$ cat src/rtl/cpu_ctrl_pkg.sv
// Purpose: shared encodings for the multi-cycle CPU phase sequencer and control unit.
// Latency: n/a (types, constants and a pure decode helper only).
// Backpressure: n/a.
package cpu_ctrl_pkg;

  localparam int STATE_W = 3;

  // Sequencer states; HALTED and ERROR share ST_STOP and are told apart by mem_err.
  typedef enum logic [STATE_W-1:0] {
    ST_IDLE  = 3'd0,
    ST_IF    = 3'd1,
    ST_ID    = 3'd2,
    ST_ALU   = 3'd3,
    ST_MEM   = 3'd4,
    ST_RB    = 3'd5,
    ST_PAUSE = 3'd6,
    ST_STOP  = 3'd7
  } state_t;

  // Stage indices into the strobe vector, shared with the control unit.
  localparam int STG_IF  = 0;
  localparam int STG_ID  = 1;
  localparam int STG_ALU = 2;
  localparam int STG_MEM = 3;
  localparam int STG_RB  = 4;
  localparam int STG_NUM = 5;

  // True while an instruction is in flight.
  function automatic logic is_busy(input state_t s);
    return (s == ST_IF) || (s == ST_ID) || (s == ST_ALU) ||
           (s == ST_MEM) || (s == ST_RB);
  endfunction

endpackage

$ cat src/rtl/mem_wait_timer.sv
// Purpose: counts MEM wait cycles and flags the cycle whose increment reaches MEM_TIMEOUT.
// Latency: o_timeout is combinational from the current count and i_inc.
// Backpressure: none; the owner decides when to clear and increment.
module mem_wait_timer #(
  parameter int MEM_TIMEOUT = 16
) (
  input  logic clk,
  input  logic rst_n,
  input  logic i_clr,
  input  logic i_inc,
  output logic o_timeout
);

  localparam int CNT_W = $clog2(MEM_TIMEOUT + 1);

  logic [CNT_W-1:0] r_cnt;
  logic [CNT_W-1:0] w_cnt_inc;

  assign w_cnt_inc = r_cnt + 1'b1;
  // Timeout fires in the wait cycle whose increment would land on MEM_TIMEOUT.
  assign o_timeout = i_inc && (w_cnt_inc == CNT_W'(MEM_TIMEOUT));

  // Wait counter: cleared on MEM entry, stepped on each unready wait cycle.
  always_ff @(posedge clk or negedge rst_n) begin
    if (!rst_n) begin
      r_cnt <= '0;
    end else if (i_clr) begin
      r_cnt <= '0;
    end else if (i_inc) begin
      r_cnt <= w_cnt_inc;
    end
  end

endmodule

$ cat src/rtl/stage_sequencer.sv
// Purpose: phase sequencer producing one-cycle IF/ID/ALU/MEM/RB strobes with halt, step and timeout stop.
// Latency: strobes are registered and coincide with the first cycle of their state; 7-cycle minimum instruction.
// Backpressure: MEM is stretched while a request is pending and mem_ready is low, up to MEM_TIMEOUT cycles.
module stage_sequencer
  import cpu_ctrl_pkg::*;
#(
  parameter int MEM_TIMEOUT = 16,
  parameter int COUNT_W     = 16,
  parameter bit AUTO_START  = 1'b1
) (
  input  logic               clk,
  input  logic               rst_n,
  input  logic               start,
  input  logic               step_mode,
  input  logic               halt,
  input  logic               mem_read,
  input  logic               mem_write,
  input  logic               mem_ready,
  output logic               IF_clk,
  output logic               ID_clk,
  output logic               ALU_clk,
  output logic               MEM_clk,
  output logic               RB_BR_clk,
  output logic               busy,
  output logic               halted,
  output logic               mem_err,
  output logic [STATE_W-1:0] state_o,
  output logic [COUNT_W-1:0] instr_cnt
);

  state_t               r_state;
  state_t               w_next;
  logic                 r_sub;      // 1 once the current state has lasted past its first cycle
  logic                 r_auto;     // one-shot auto start after reset release
  logic                 r_mem_err;
  logic [COUNT_W-1:0]   r_cnt;
  logic [STG_NUM-1:0]   r_stb;
  logic [STG_NUM-1:0]   w_stb_nxt;
  logic                 w_enter;
  logic                 w_mem_req;
  logic                 w_timer_clr;
  logic                 w_timer_inc;
  logic                 w_timeout;
  logic                 w_retire;

  assign w_mem_req   = mem_read | mem_write;
  assign w_timer_clr = (r_state == ST_MEM) && !r_sub;
  assign w_timer_inc = (r_state == ST_MEM) && r_sub && w_mem_req && !mem_ready;
  assign w_retire    = (r_state == ST_RB) && r_sub && !halt;
  assign w_enter     = (w_next != r_state);

  mem_wait_timer #(
    .MEM_TIMEOUT(MEM_TIMEOUT)
  ) u_mem_wait_timer (
    .clk      (clk),
    .rst_n    (rst_n),
    .i_clr    (w_timer_clr),
    .i_inc    (w_timer_inc),
    .o_timeout(w_timeout)
  );

  // Next-state decode; holding is the default, ready beats timeout in MEM.
  always_comb begin
    w_next = r_state;
    case (r_state)
      ST_IDLE:  if (start || r_auto) w_next = ST_IF;
      ST_IF:    w_next = ST_ID;
      ST_ID:    w_next = ST_ALU;
      ST_ALU:   w_next = ST_MEM;
      ST_MEM: begin
        if (r_sub) begin
          if (!w_mem_req || mem_ready) w_next = ST_RB;
          else if (w_timeout)          w_next = ST_STOP;
        end
      end
      ST_RB: begin
        if (r_sub) begin
          if (halt)           w_next = ST_STOP;
          else if (step_mode) w_next = ST_PAUSE;
          else                w_next = ST_IF;
        end
      end
      ST_PAUSE: if (start) w_next = ST_IF;
      ST_STOP:  if (start) w_next = ST_IF;
      default:  w_next = ST_IDLE;
    endcase
  end

  // Strobe for a stage fires only on the cycle that state is entered.
  always_comb begin
    w_stb_nxt          = '0;
    w_stb_nxt[STG_IF]  = w_enter && (w_next == ST_IF);
    w_stb_nxt[STG_ID]  = w_enter && (w_next == ST_ID);
    w_stb_nxt[STG_ALU] = w_enter && (w_next == ST_ALU);
    w_stb_nxt[STG_MEM] = w_enter && (w_next == ST_MEM);
    w_stb_nxt[STG_RB]  = w_enter && (w_next == ST_RB);
  end

  // State register with first-cycle tracking and registered strobes.
  always_ff @(posedge clk or negedge rst_n) begin
    if (!rst_n) begin
      r_state <= ST_IDLE;
      r_sub   <= 1'b0;
      r_stb   <= '0;
    end else begin
      r_state <= w_next;
      r_sub   <= !w_enter;
      r_stb   <= w_stb_nxt;
    end
  end

  // Auto start is armed by reset and consumed on the first clock after release.
  always_ff @(posedge clk or negedge rst_n) begin
    if (!rst_n) begin
      r_auto <= AUTO_START;
    end else begin
      r_auto <= 1'b0;
    end
  end

  // Memory error flag: set on timeout stop, cleared when restarted from the stop state.
  always_ff @(posedge clk or negedge rst_n) begin
    if (!rst_n) begin
      r_mem_err <= 1'b0;
    end else if ((r_state == ST_MEM) && (w_next == ST_STOP)) begin
      r_mem_err <= 1'b1;
    end else if ((r_state == ST_STOP) && (w_next == ST_IF)) begin
      r_mem_err <= 1'b0;
    end
  end

  // Retired-instruction counter; halting instructions are not counted, wraps naturally.
  always_ff @(posedge clk or negedge rst_n) begin
    if (!rst_n) begin
      r_cnt <= '0;
    end else if (w_retire) begin
      r_cnt <= r_cnt + 1'b1;
    end
  end

  assign IF_clk    = r_stb[STG_IF];
  assign ID_clk    = r_stb[STG_ID];
  assign ALU_clk   = r_stb[STG_ALU];
  assign MEM_clk   = r_stb[STG_MEM];
  assign RB_BR_clk = r_stb[STG_RB];
  assign busy      = is_busy(r_state);
  assign halted    = (r_state == ST_STOP) && !r_mem_err;
  assign mem_err   = r_mem_err;
  assign state_o   = r_state;
  assign instr_cnt = r_cnt;

endmodule

$ cat config.mk
export PLATFORM = asap7
export DESIGN_NAME = stage_sequencer
export DESIGN_NICKNAME = d
export VERILOG_FILES = /design/src/rtl/cpu_ctrl_pkg.sv /design/src/rtl/mem_wait_timer.sv /design/src/rtl/stage_sequencer.sv
export SDC_FILE = /design/constraint.sdc
export NUM_CORES = 1
export LEC_CHECK = 0
export BUFFER_PORTS_ARGS = -buffer_cell BUFx4_ASAP7_75t_R
export CAP_MARGIN = 20
export CORE_UTILIZATION = 55
export CORNER = TC
export DETAILED_ROUTE_END_ITERATION = 8
export HOLD_SLACK_MARGIN = 10.0
export PLACE_DENSITY = 0.82
export SYNTH_ARGS = -nofsm -noshare
export SYNTH_HDL_FRONTEND = slang
export SYNTH_SLANG_ARGS = --single-unit
$ cat constraint.sdc
# times in ps, capacitances in fF
create_clock -name clk -period 460 [get_ports clk]
set_clock_uncertainty 10 [all_clocks]
set_input_delay 69 -clock clk [delete_from_list [all_inputs] [get_ports clk]]
set_output_delay 69 -clock clk [all_outputs]
set_load 3 [all_outputs]
---- Yosys cells after proc, flatten, opt, wreduce, memory -nomap -nowiden ----
Index checks and enable logic that the tools add are counted.
storage, ports and cells
  register bits after elaboration ......... 32
  input port bits ......................... 8
  output and inout bits ................... 27
  logic and storage cells ................. 69
cells by class
  add/subtract/negate cells ............... 2
  equality and inequality tests ........... 15
  mux-type cells .......................... 13
  bitwise logic cells ..................... 1
  reductions and logical operators ........ 31
operator list
  operator               count
  $mux 3                 8
  $eq 3x3->1 const B     7
  $pmux 3 s7             1
  $add 16x1->16 const B  1
  $logic_and 1x1->1      15
  $eq 3x2->1 const B     4
  $mux 5                 2
  $eq 3x1->1 const B     2
  $logic_not 1->1        6
  $logic_or 1x1->1       6
  $add 5x1->5 const B    1
  $eq 5x5->1 const B     1
  $reduce_bool 2->1      2
  $logic_not 3->1        1
  $ne 3x3->1             1
  $mux 1                 2
  $reduce_or 2->1        1
  $or 1x1->1             1

---- Longest topological paths before layout ----
Gate-level depths: netlist (run 1).
  depth in word-level cells ............... 13
  gate-level depth with buffers ........... 6

---- Modules after synthesis ----
A second synthesis (run 1) with hierarchy kept.
unflattened totals
  cells, all modules ...................... 160
  area total of the unflattened synthesis .. 23.692 um^2
by module, submodules not included
  module           times used  cells each  area an instance (um^2)  seq. area each (um^2)
  stage_sequencer  1           137         20.164                   10.235
  mem_wait_timer   1           23          3.528                    1.895

---- Worst setup path after synthesis (run 1) ----
Ideal clock, no wire load.
  path type ............................... register to register
  start ................................... reg r_state[2], in the netlist state_o[2]
  end ..................................... reg r_cnt[15], in the netlist instr_cnt[15]
  library setup time ...................... 27.8 ps
  arrival ................................. 302.1 ps
  required time ........................... 422.2 ps
  slack ................................... 120.1 ps
  cell stages (with the launch flop) ...... 6
  buffers on the path ..................... 0
  path through ............................ DFFASRHQNx1 -> OR3x1 -> OR4x2 -> OR5x1 -> OR5x1 -> XNOR2x1
on the way
  cells in the longest elaborated chain, start to end .. 3
ends and longest elaborated chain
  item                            RTL line                text
  start: declaration              stage_sequencer.sv:31   state_t r_state;
  start signal: assignment        stage_sequencer.sv:106  r_state <= w_next;
  $eq 3x3->1                      stage_sequencer.sv:49   assign w_retire = (r_state == ST_RB) && r_sub && !halt;
  $logic_and 1x1->1 (2 in a row)  stage_sequencer.sv:49
  end signal: assignment          stage_sequencer.sv:137  r_cnt <= r_cnt + 1'b1;
  end: declaration                stage_sequencer.sv:36   logic [COUNT_W-1:0] r_cnt;
No other way between the ends.
A chain may end at the register's enable or synchronous reset.

---- Final worst setup path (run 1) ----
  start ................................... reg r_state[1], in the netlist state_o[1]
  end ..................................... reg r_cnt[15], in the netlist instr_cnt[15]
Same word-level chain as after synthesis.

==> impl_metrics.toml, run 1 <==
[status]
status = "finished, final reports clean"

[die]
fp.dieW_um = 8.631
die_area_sq_um = 74.49
die_y_um = 8.631
ios = 35
initial_core_util_pct = 56.66
design.core.area_sq_um = 42.69
placementRows = 24

[critical_path]
rr_startpoint = "state_o[1]"
rr_worst_depth = 5
ff2ff_setup_slack_ps = 93
crit_buf_inv = 1
crit_path_cell_trace = "INVx2 -> OR4x2 -> OR5x1 -> OR5x1 -> XNOR2x1"
critical_path_class = "reg -> reg"
crit_path_end_kind = "flop"
start_kind = "flop"
critPathSlowestCell = "DFFASRHQNx1"
path_delay_family = "simple AND/OR/NAND/NOR gates"
slowest_delay_ps = 101
path_depth = 5
crit_top_cell = "OR5x1"
cp_data_required_time_ps = 482
r2r-end = "instr_cnt[15]"
cp_max_fo = 12
worstPathArrival_ps = 389

[timing]
rsz0062_at_grt = "false"
tightest_slew_ps = 97.14
timing_hold_violations_final = 0
fin_crit_ps = 367.1
hold_slack_ps = 14.90
timing.final.ws_setup_ps = 92.90
maxClockFrequency_mhz = 2724
tns_ps = 0
finalCritPeriodShare_pct = 79.80
setup_violations = 0
slew_headroom_pct = 69.64
drv_slew = 0

[clocking]
path_clk_slew_ps = 27
cts-root-buf = "BUFx2"
cts_buffers = 5
ctsHoldBuffers = 0
htree_levels = 2
cts_resized = 0
cts_tree = "done"
cts_setup_buffers = 0
cts_max_path_buffers = 2
clock-sinks = 32
clk_latency_ps = 50

[global_routing]
grt_pass1_wl_um = 641
track_usage_pct = 6.699
grt_pass1_vias = 1461
overflow = 0
grt_max_degree = 33

[layout]
layout.nets = 240
area_delta_synth_final_pct = 26.95
fin_util_pct = 71.93
fillers = 232
antenna_cells = 0
drive_gt1_share_pct = 30.17

[yosys]
synth_cells = 164
ys_seq_elements = 32
yosys_warnings = 1
mappedNetlistArea_sq_um = 24.19
synth_top_area_cell = "DFFASRHQNx1"
netlist.area_leader.share_pct = 50.15
yosysSeqAreaShare_pct = 50.15
ys.flop_type = "DFFASRHQNx1"
syn_area_per_cell_sq_um = 0.1475
synth_cell_type_count = 29
async_flop_share_pct = 100.0
synth_area_leaders = "DFFASRHQNx1, XNOR2x2, INVx1"

[drt]
drt-initial-drc-count = 40
drt-pass1-iter-count = 3
drc = 0
routed_wl_um = 382
vias = 1678
routed_via_density = 5.993
ant_nets = 0
wire_per_inst_um = 1.364

[placed_design]
post-dp-hpwl_um = 300.8
place_congestion = 0.5071
io_buffer_count = 34
pre_cts_slack_ps = 94.86

[hold_path]
hold_path_class = "in -> async"

[power_and_ir_drop]
total_power_uw = 353.1
leakage_nw = 19.57
powerDensity_mw_per_mm2 = 11500
vdd.ir_drop.worst_mv = 2.306

[job]
maxCapViolations = 0
## Yosys cell counts (2+ instances only)
library cell  count
DFFASRHQNx1      32
OA211x2           3
AND4x1            3
OR5x1             5
AND3x1            9
AO21x1            5
OA21x2            2
NAND2x1           4
NOR2x1           10
XNOR2x2          12
AND2x2            5
OR2x2             3
OAI21x1           3
XNOR2x1           2
OR4x1             8
BUFx2             4
INVx1            31
OR3x1            12
## routing by layer
layer / routed length [um] / GRT usage, % / up-vias
M3: 179 / 12.16 / 103
M6: 0 / 0 / 0
M7: 0 / 0 / -
M1: - / - / 635
M2: 149 / 14.80 / 911
M4: 29 / 2.722 / 29
M5: 24 / 3.478 / 0
## area by class of cell
class | count | area [sq um] | share of cell area [%]
Multi-Input combinational cell | 93 | 10.12 | 32.95
Tap cell | 48 | 1.400 | 4.558
Timing Repair Buffer | 35 | 3.558 | 11.59
Clock buffer | 7 | 0.6415 | 2.089
Sequential cell | 32 | 12.13 | 39.51
Tie cell | 33 | 1.443 | 4.701
Inverter | 32 | 1.414 | 4.606
## power breakdown
| group | leakage (nW) | switching (mW) | internal [mW] | total [mW] |
|---|---|---|---|---|
| registers | 5.40 | 0.0274 | 0.104 | 0.131 |
| logic | 13.5 | 0.0884 | 0.0866 | 0.175 |
| clock network | 0.716 | 0.0250 | 0.0222 | 0.0472 |
| total | 19.6 | 0.141 | 0.212 | 0.353 |
## worst max path at each step
stage | slack, ps | end | startpoint
floorplan | 120 | instr_cnt[15] | state_o[2]
global placement | 99 | instr_cnt[15] | state_o[1]
detailed placement | 95 | instr_cnt[15] | state_o[1]
CTS | 94 | instr_cnt[15] | state_o[1]
global route | 80 | instr_cnt[15] | state_o[1]
finish | 93 | instr_cnt[15] | state_o[1]
## registers in the layout (all words and copies together), names as in the netlist
name                    cells
u_mem_wait_timer.r_cnt      5
r_sub                       1
instr_cnt                  16
r_auto                      1
mem_err                     1
r_stb                       5
state_o                     3
## stage by stage
| step | cell area, sq um | std cells |
|---|---|---|
| floorplan | 25.54 | 195 |
| global placement | 30.06 | 273 |
| detailed placement | 30.06 | 273 |
| CTS | 30.71 | 280 |
| global route | 30.71 | 280 |
| finish | 30.71 | 280 |
## kinds of logic (layout without fill, tap and decap cells)
kind of cell	after synthesis	in the layout	share of synthesized area (%)
flops	32	32	50.15
simple gates	61	61	23.75
buf+inv	37	74	7.655
other cells	2	33	0.3617
xor+xnor	15	15	10.07
compound gates	17	17	8.017
## cell usage in the layout, fill, tap and decap left out, drive strengths merged, types with 4 or more instances in the layout
cell / synthesis / final
AO21: 5 / 5
XNOR2: 14 / 14
NOR2: 10 / 10
OR4: 9 / 9
DFFASRHQN: 32 / 32
NAND2: 4 / 4
AND2: 5 / 5
INV: 32 / 32
BUF: 5 / 42
AND3: 9 / 9
TIEHI: 1 / 32
OR5: 5 / 5
OR3: 12 / 12
Power figures use the tool's default switching activity.
==> run 2: changes to the inputs <==
- CORE_UTILIZATION: 55 -> 50
- PLACE_DENSITY: 0.82 -> 0.79
- clock period: 460 -> 300 ps (I/O delays scaled with it)
==> run 2 against run 1 <==
The flow now finishes with violations (setup timing). Combinational power is 93% higher. First-iteration DRC count is 63% lower. Via count grew 5.6%. Worst hold slack better by 3.8 ps. Clock-buffer cell count stayed put. Highest routed layer unchanged.
==> impl_metrics.toml, run 2 (synthesized netlist as in run 1, its figures left out) <==
[hold_path]
hold_path_class = "in -> async"

[clocking]
cts_tree = "done"
htree_levels = 2
clk_latency_ps = 52
clock-sinks = 32
cts_max_path_buffers = 2
cts-root-buf = "BUFx2"
cts_buffers = 5
path_clk_slew_ps = 31

[power_and_ir_drop]
total_power_uw = 597.5
powerDensity_mw_per_mm2 = 17990
leakage_nw = 23.11
vdd.ir_drop.worst_mv = 3.937

[global_routing]
grt_pass1_wl_um = 731
grt_max_degree = 32
grt_pass1_vias = 1699
track_usage_pct = 7.393
overflow = 0

[die]
die_y_um = 8.955
die_area_sq_um = 80.19
fp.dieW_um = 8.955
placementRows = 25
design.core.area_sq_um = 46.66
ios = 35
initial_core_util_pct = 51.84

[placed_design]
io_buffer_count = 34
placed_area_sq_um = 31.43
placed_cells_incl_taps = 290
post-dp-hpwl_um = 327.6
place_congestion = 0.4924

[timing]
timing.final.ws_setup_ps = -6.973
tightest_slew_ps = 132.2
drv_slew = 0
setup_violations = 2
rsz0062_at_grt = "true"
finalCritPeriodShare_pct = 102.3
timing_hold_violations_final = 0
slew_headroom_pct = 58.69
fin_crit_ps = 307.0
maxClockFrequency_mhz = 3258

[critical_path]
critPathSlowestCell = "DFFASRHQNx1"
cp_data_required_time_ps = 324
crit_path_cell_trace = "OR3x1 -> OR4x2 -> OR5x1 -> OR5x1 -> XNOR2x1"
critical_path_class = "reg -> reg"
cp_max_fo = 6
worstPathArrival_ps = 331
crit_top_cell = "OR5x1"
slowest_delay_ps = 65
crit_path_end_kind = "flop"
start_kind = "flop"
rr_worst_depth = 5

[status]
violations = "setup timing"
status = "complete, but fails checks"

[drt]
m2Wirelength_um = 146
routed_via_density = 5.735
m4WireLength_um = 42
vias = 1772
drt-pass1-iter-count = 2
highest_layer = "M5"
routed_wl_um = 440
drt-initial-drc-count = 15
wl_m3_um = 228
drc = 0
ant_nets = 0
wire_per_inst_um = 1.424

[layout]
antenna_cells = 0
layout_common_cells = "BUFx4, DFFASRHQNx1, TIEHIx1"
largest_register_ffs = 16
stdcell_count = 309
area_delta_synth_final_pct = 37.31
layout_commonest_cell = "BUFx4"
final_cell_area_sq_um = 33.21
drive_gt1_share_pct = 38.22
layout.nets = 266

[job]
maxCapViolations = 0
## run 2: worst max-delay path: cells and delay by family, from the launching register on
kind | cells | cell delay, ps
flip-flops | 1 | 65
AND/OR/NAND/NOR | 4 | 199
XOR/XNOR | 1 | 14
## run 2: final cells by class
cell class / instances / area, sq um
clock buffers: 7 / 0.6415
clock inverters: 1 / 0.07290
fillers: 250 / 13.44
inverters: 32 / 1.458
multi-input cells: 93 / 10.18
flip-flops and latches: 32 / 12.13
well taps: 50 / 1.458
tie cells: 33 / 1.443
repair buffers: 61 / 5.832
## run 2: repair_timing
action                                 in CTS  in global routing
hold buffers                                4                  0
pin swaps                                   3                  6
setup buffers                               4                  5
endpoints found under the hold margin      32                  0
gates cloned                                0                  0
setup endpoints to repair                   6                  9
gates resized for setup                     2                  3
## run 2: path summary, 6_finish.rpt
check	start	slack (ps)	end
max	state_o[2]	-7	instr_cnt[15]
min	rst_n	19	r_auto
max reg2reg	state_o[2]	-7	instr_cnt[15]
min reg2reg	instr_cnt[15]	55	instr_cnt[15]
max in group asynchronous	rst_n	174	mem_err
min in group clk	start	20	state_o[2]
## run 2: power by group
| part | switching [mW] | internal, mW |
|---|---|---|
| Sequential | 0.0229 | 0.158 |
| Clock | 0.0423 | 0.0354 |
| Combinational | 0.168 | 0.171 |
| Total | 0.233 | 0.365 |
## run 2: per-stage QoR
stage | setup WS [ps] | util [%] | TNS [ps] | hold WS (ps)
floorplan | -33.10 | - | -102.1 | 8.332
global placement | -9.370 | 67.38 | -12.50 | 52.56
detailed placement | -12.69 | 67.38 | -25.30 | 52.70
CTS | -7.931 | 70.34 | -13.62 | 16.51
global route | -14.43 | 71.19 | -30.84 | 16.55
finish | -6.973 | 71.19 | -11.25 | 18.74
## run 2: metal layers
| metal | vias up | global-route usage (%) |
|---|---|---|
| M6 | 0 | 0 |
| M1 | 689 | - |
| M7 | - | 0 |
| M5 | 0 | 3.352 |
| M3 | 104 | 15.54 |
| M2 | 950 | 14.36 |
| M4 | 29 | 2.886 |
==> run 3: changes to the inputs <==
- MAX_ROUTING_LAYER: unset -> M5
==> run 3 against run 2 <==
The run still ends with setup timing unresolved. Cell count fell by 1.6%. Wire length fell by 3.0%. Cell area fell by 1.6%. Total power fell by 2.7%. Register-to-register slack got worse by 4 ps. Worst setup slack got worse by 3.9 ps. Critical path depth did not move. Worst hold slack improved by 2.1 ps. Via count fell by 2.2%. Sequential power barely moved. Critical path type unchanged. Critical endpoint unchanged. Highest routed layer unchanged.
==> impl_metrics.toml, run 3 (synthesized netlist as in run 1, its figures left out) <==
[global_routing]
grt_max_degree = 30
track_usage_pct = 9.617
grt_pass1_vias = 1660
overflow = 0
grt_pass1_wl_um = 744

[drt]
routed_via_density = 5.701
routed_wl_um = 427
ant_nets = 0
vias = 1733
drc = 0
drt-initial-drc-count = 16
wire_per_inst_um = 1.405
drt-pass1-iter-count = 4

[critical_path]
ff2ff_setup_slack_ps = -11
start_kind = "flop"
crit_path_cell_trace = "OR3x1 -> OR4x2 -> OR5x1 -> OR5x1 -> XNOR2x1"
cp_data_required_time_ps = 322
critical_path_class = "reg -> reg"
crit_top_cell = "OR5x1"
slowest_delay_ps = 67
crit_path_end_kind = "flop"
cp_max_fo = 6
worstPathArrival_ps = 333
critPathSlowestCell = "DFFASRHQNx1"

[status]
status = "complete, but fails checks"
violations = "setup timing"

[job]
maxCapViolations = 0

[layout]
area_delta_synth_final_pct = 35.14
layout_common_cells = "BUFx4, DFFASRHQNx1, TIEHIx1"
drive_gt1_share_pct = 36.61
stdcell_count = 304
antenna_cells = 0
layout.nets = 261
largest_register_ffs = 16
fillers = 276
layout_commonest_cell = "BUFx4"
fin_util_pct = 70.06

[timing]
maxClockFrequency_mhz = 3216
slew_headroom_pct = 62.06
timing_hold_violations_final = 0
setup_violations = 3
tightest_slew_ps = 121.4
drv_slew = 0
fin_crit_ps = 310.9
finalCritPeriodShare_pct = 103.6
timing.final.ws_setup_ps = -10.91
rsz0062_at_grt = "true"

[power_and_ir_drop]
powerDensity_mw_per_mm2 = 17790
leakage_nw = 22.38
total_power_uw = 581.5
vdd.ir_drop.worst_mv = 3.567

[clocking]
cts_buffers = 5
cts_tree = "done"
clock-sinks = 32
htree_levels = 2
cts-root-buf = "BUFx2"
clk_latency_ps = 51
path_clk_slew_ps = 32
cts_max_path_buffers = 2

[die]
ios = 35
fp.dieW_um = 8.955
die_y_um = 8.955
design.core.area_sq_um = 46.66
initial_core_util_pct = 51.84
die_area_sq_um = 80.19
placementRows = 25

[placed_design]
place_congestion = 0.5434
placed_cells_incl_taps = 290
post-dp-hpwl_um = 327.6
io_buffer_count = 34

[hold_path]
hold_path_class = "in -> reg"
## run 3: changes by cell type in the layout (fill, tap and decap cells not counted)
cell / before / now
INVx2: 1 / 2
BUFx3: 22 / 17
NOR2x1: 9 / 10
INVx4: 1 / 0
NOR2x2: 1 / 0
## run 3: cell type report
class	count	area (sq um)	area share [%]
clock buffers	7	0.6415	1.963
multi-input cells	93	10.12	30.95
inverters	32	1.429	4.371
well taps	50	1.458	4.460
flip-flops and latches	32	12.13	37.11
clock inverters	1	0.07290	0.2230
tie cells	33	1.443	4.416
repair buffers	56	5.395	16.50
## run 3: report_power, final
part           switching, mW  internal [mW]
combinational          0.163          0.160
clock                 0.0420         0.0355
sequential            0.0224          0.158
## run 3: worst max-delay path, delay by kind of cell (launching register included)
kind          cells  cell delay [ps]
simple gates      4              200
flops             1               67
xor+xnor          1               14
## run 3: final timing paths
path,start,to,depth (start not counted)
max,state_o[2],instr_cnt[15],5
min,start,state_o[2],3
max reg2reg,state_o[2],instr_cnt[15],5
min reg2reg,instr_cnt[15],instr_cnt[15],2
max in group asynchronous,rst_n,instr_cnt[10],5
min in group asynchronous,rst_n,u_mem_wait_timer.r_cnt[1],4
## run 3: layer usage
metal	GRT usage, %	wire length [um]	vias to the layer above
M5	2.802	16	0
M4	2.308	37	30
M6	-	0	0
M1	-	-	678
M2	16.34	153	920
M7	-	0	-
M3	14.65	219	105
## run 3: stage by stage
step	area, sq um	TNS, ps	setup slack [ps]	hold WS (ps)
2_1_floorplan	25.54	-102.1	-33.10	8.332
3_3_place_gp	31.43	-12.74	-9.453	52.61
3_5_place_dp	31.43	-27.50	-13.68	52.92
4_1_cts	32.63	-21.17	-11.50	18.99
5_1_grt	32.69	-43.11	-17.87	18.68
6_report	32.69	-16.39	-10.91	20.87
## run 3: what timing repair did
item / 4_1_cts / 5_1_grt
resized for setup: 1 / 1
gates cloned: 0 / 0
setup buffers: 2 / 1
hold buffers: 4 / 0
pin swaps: 3 / 4
hold endpoints to repair: 32 / 0
endpoints found under the setup margin: 6 / 7
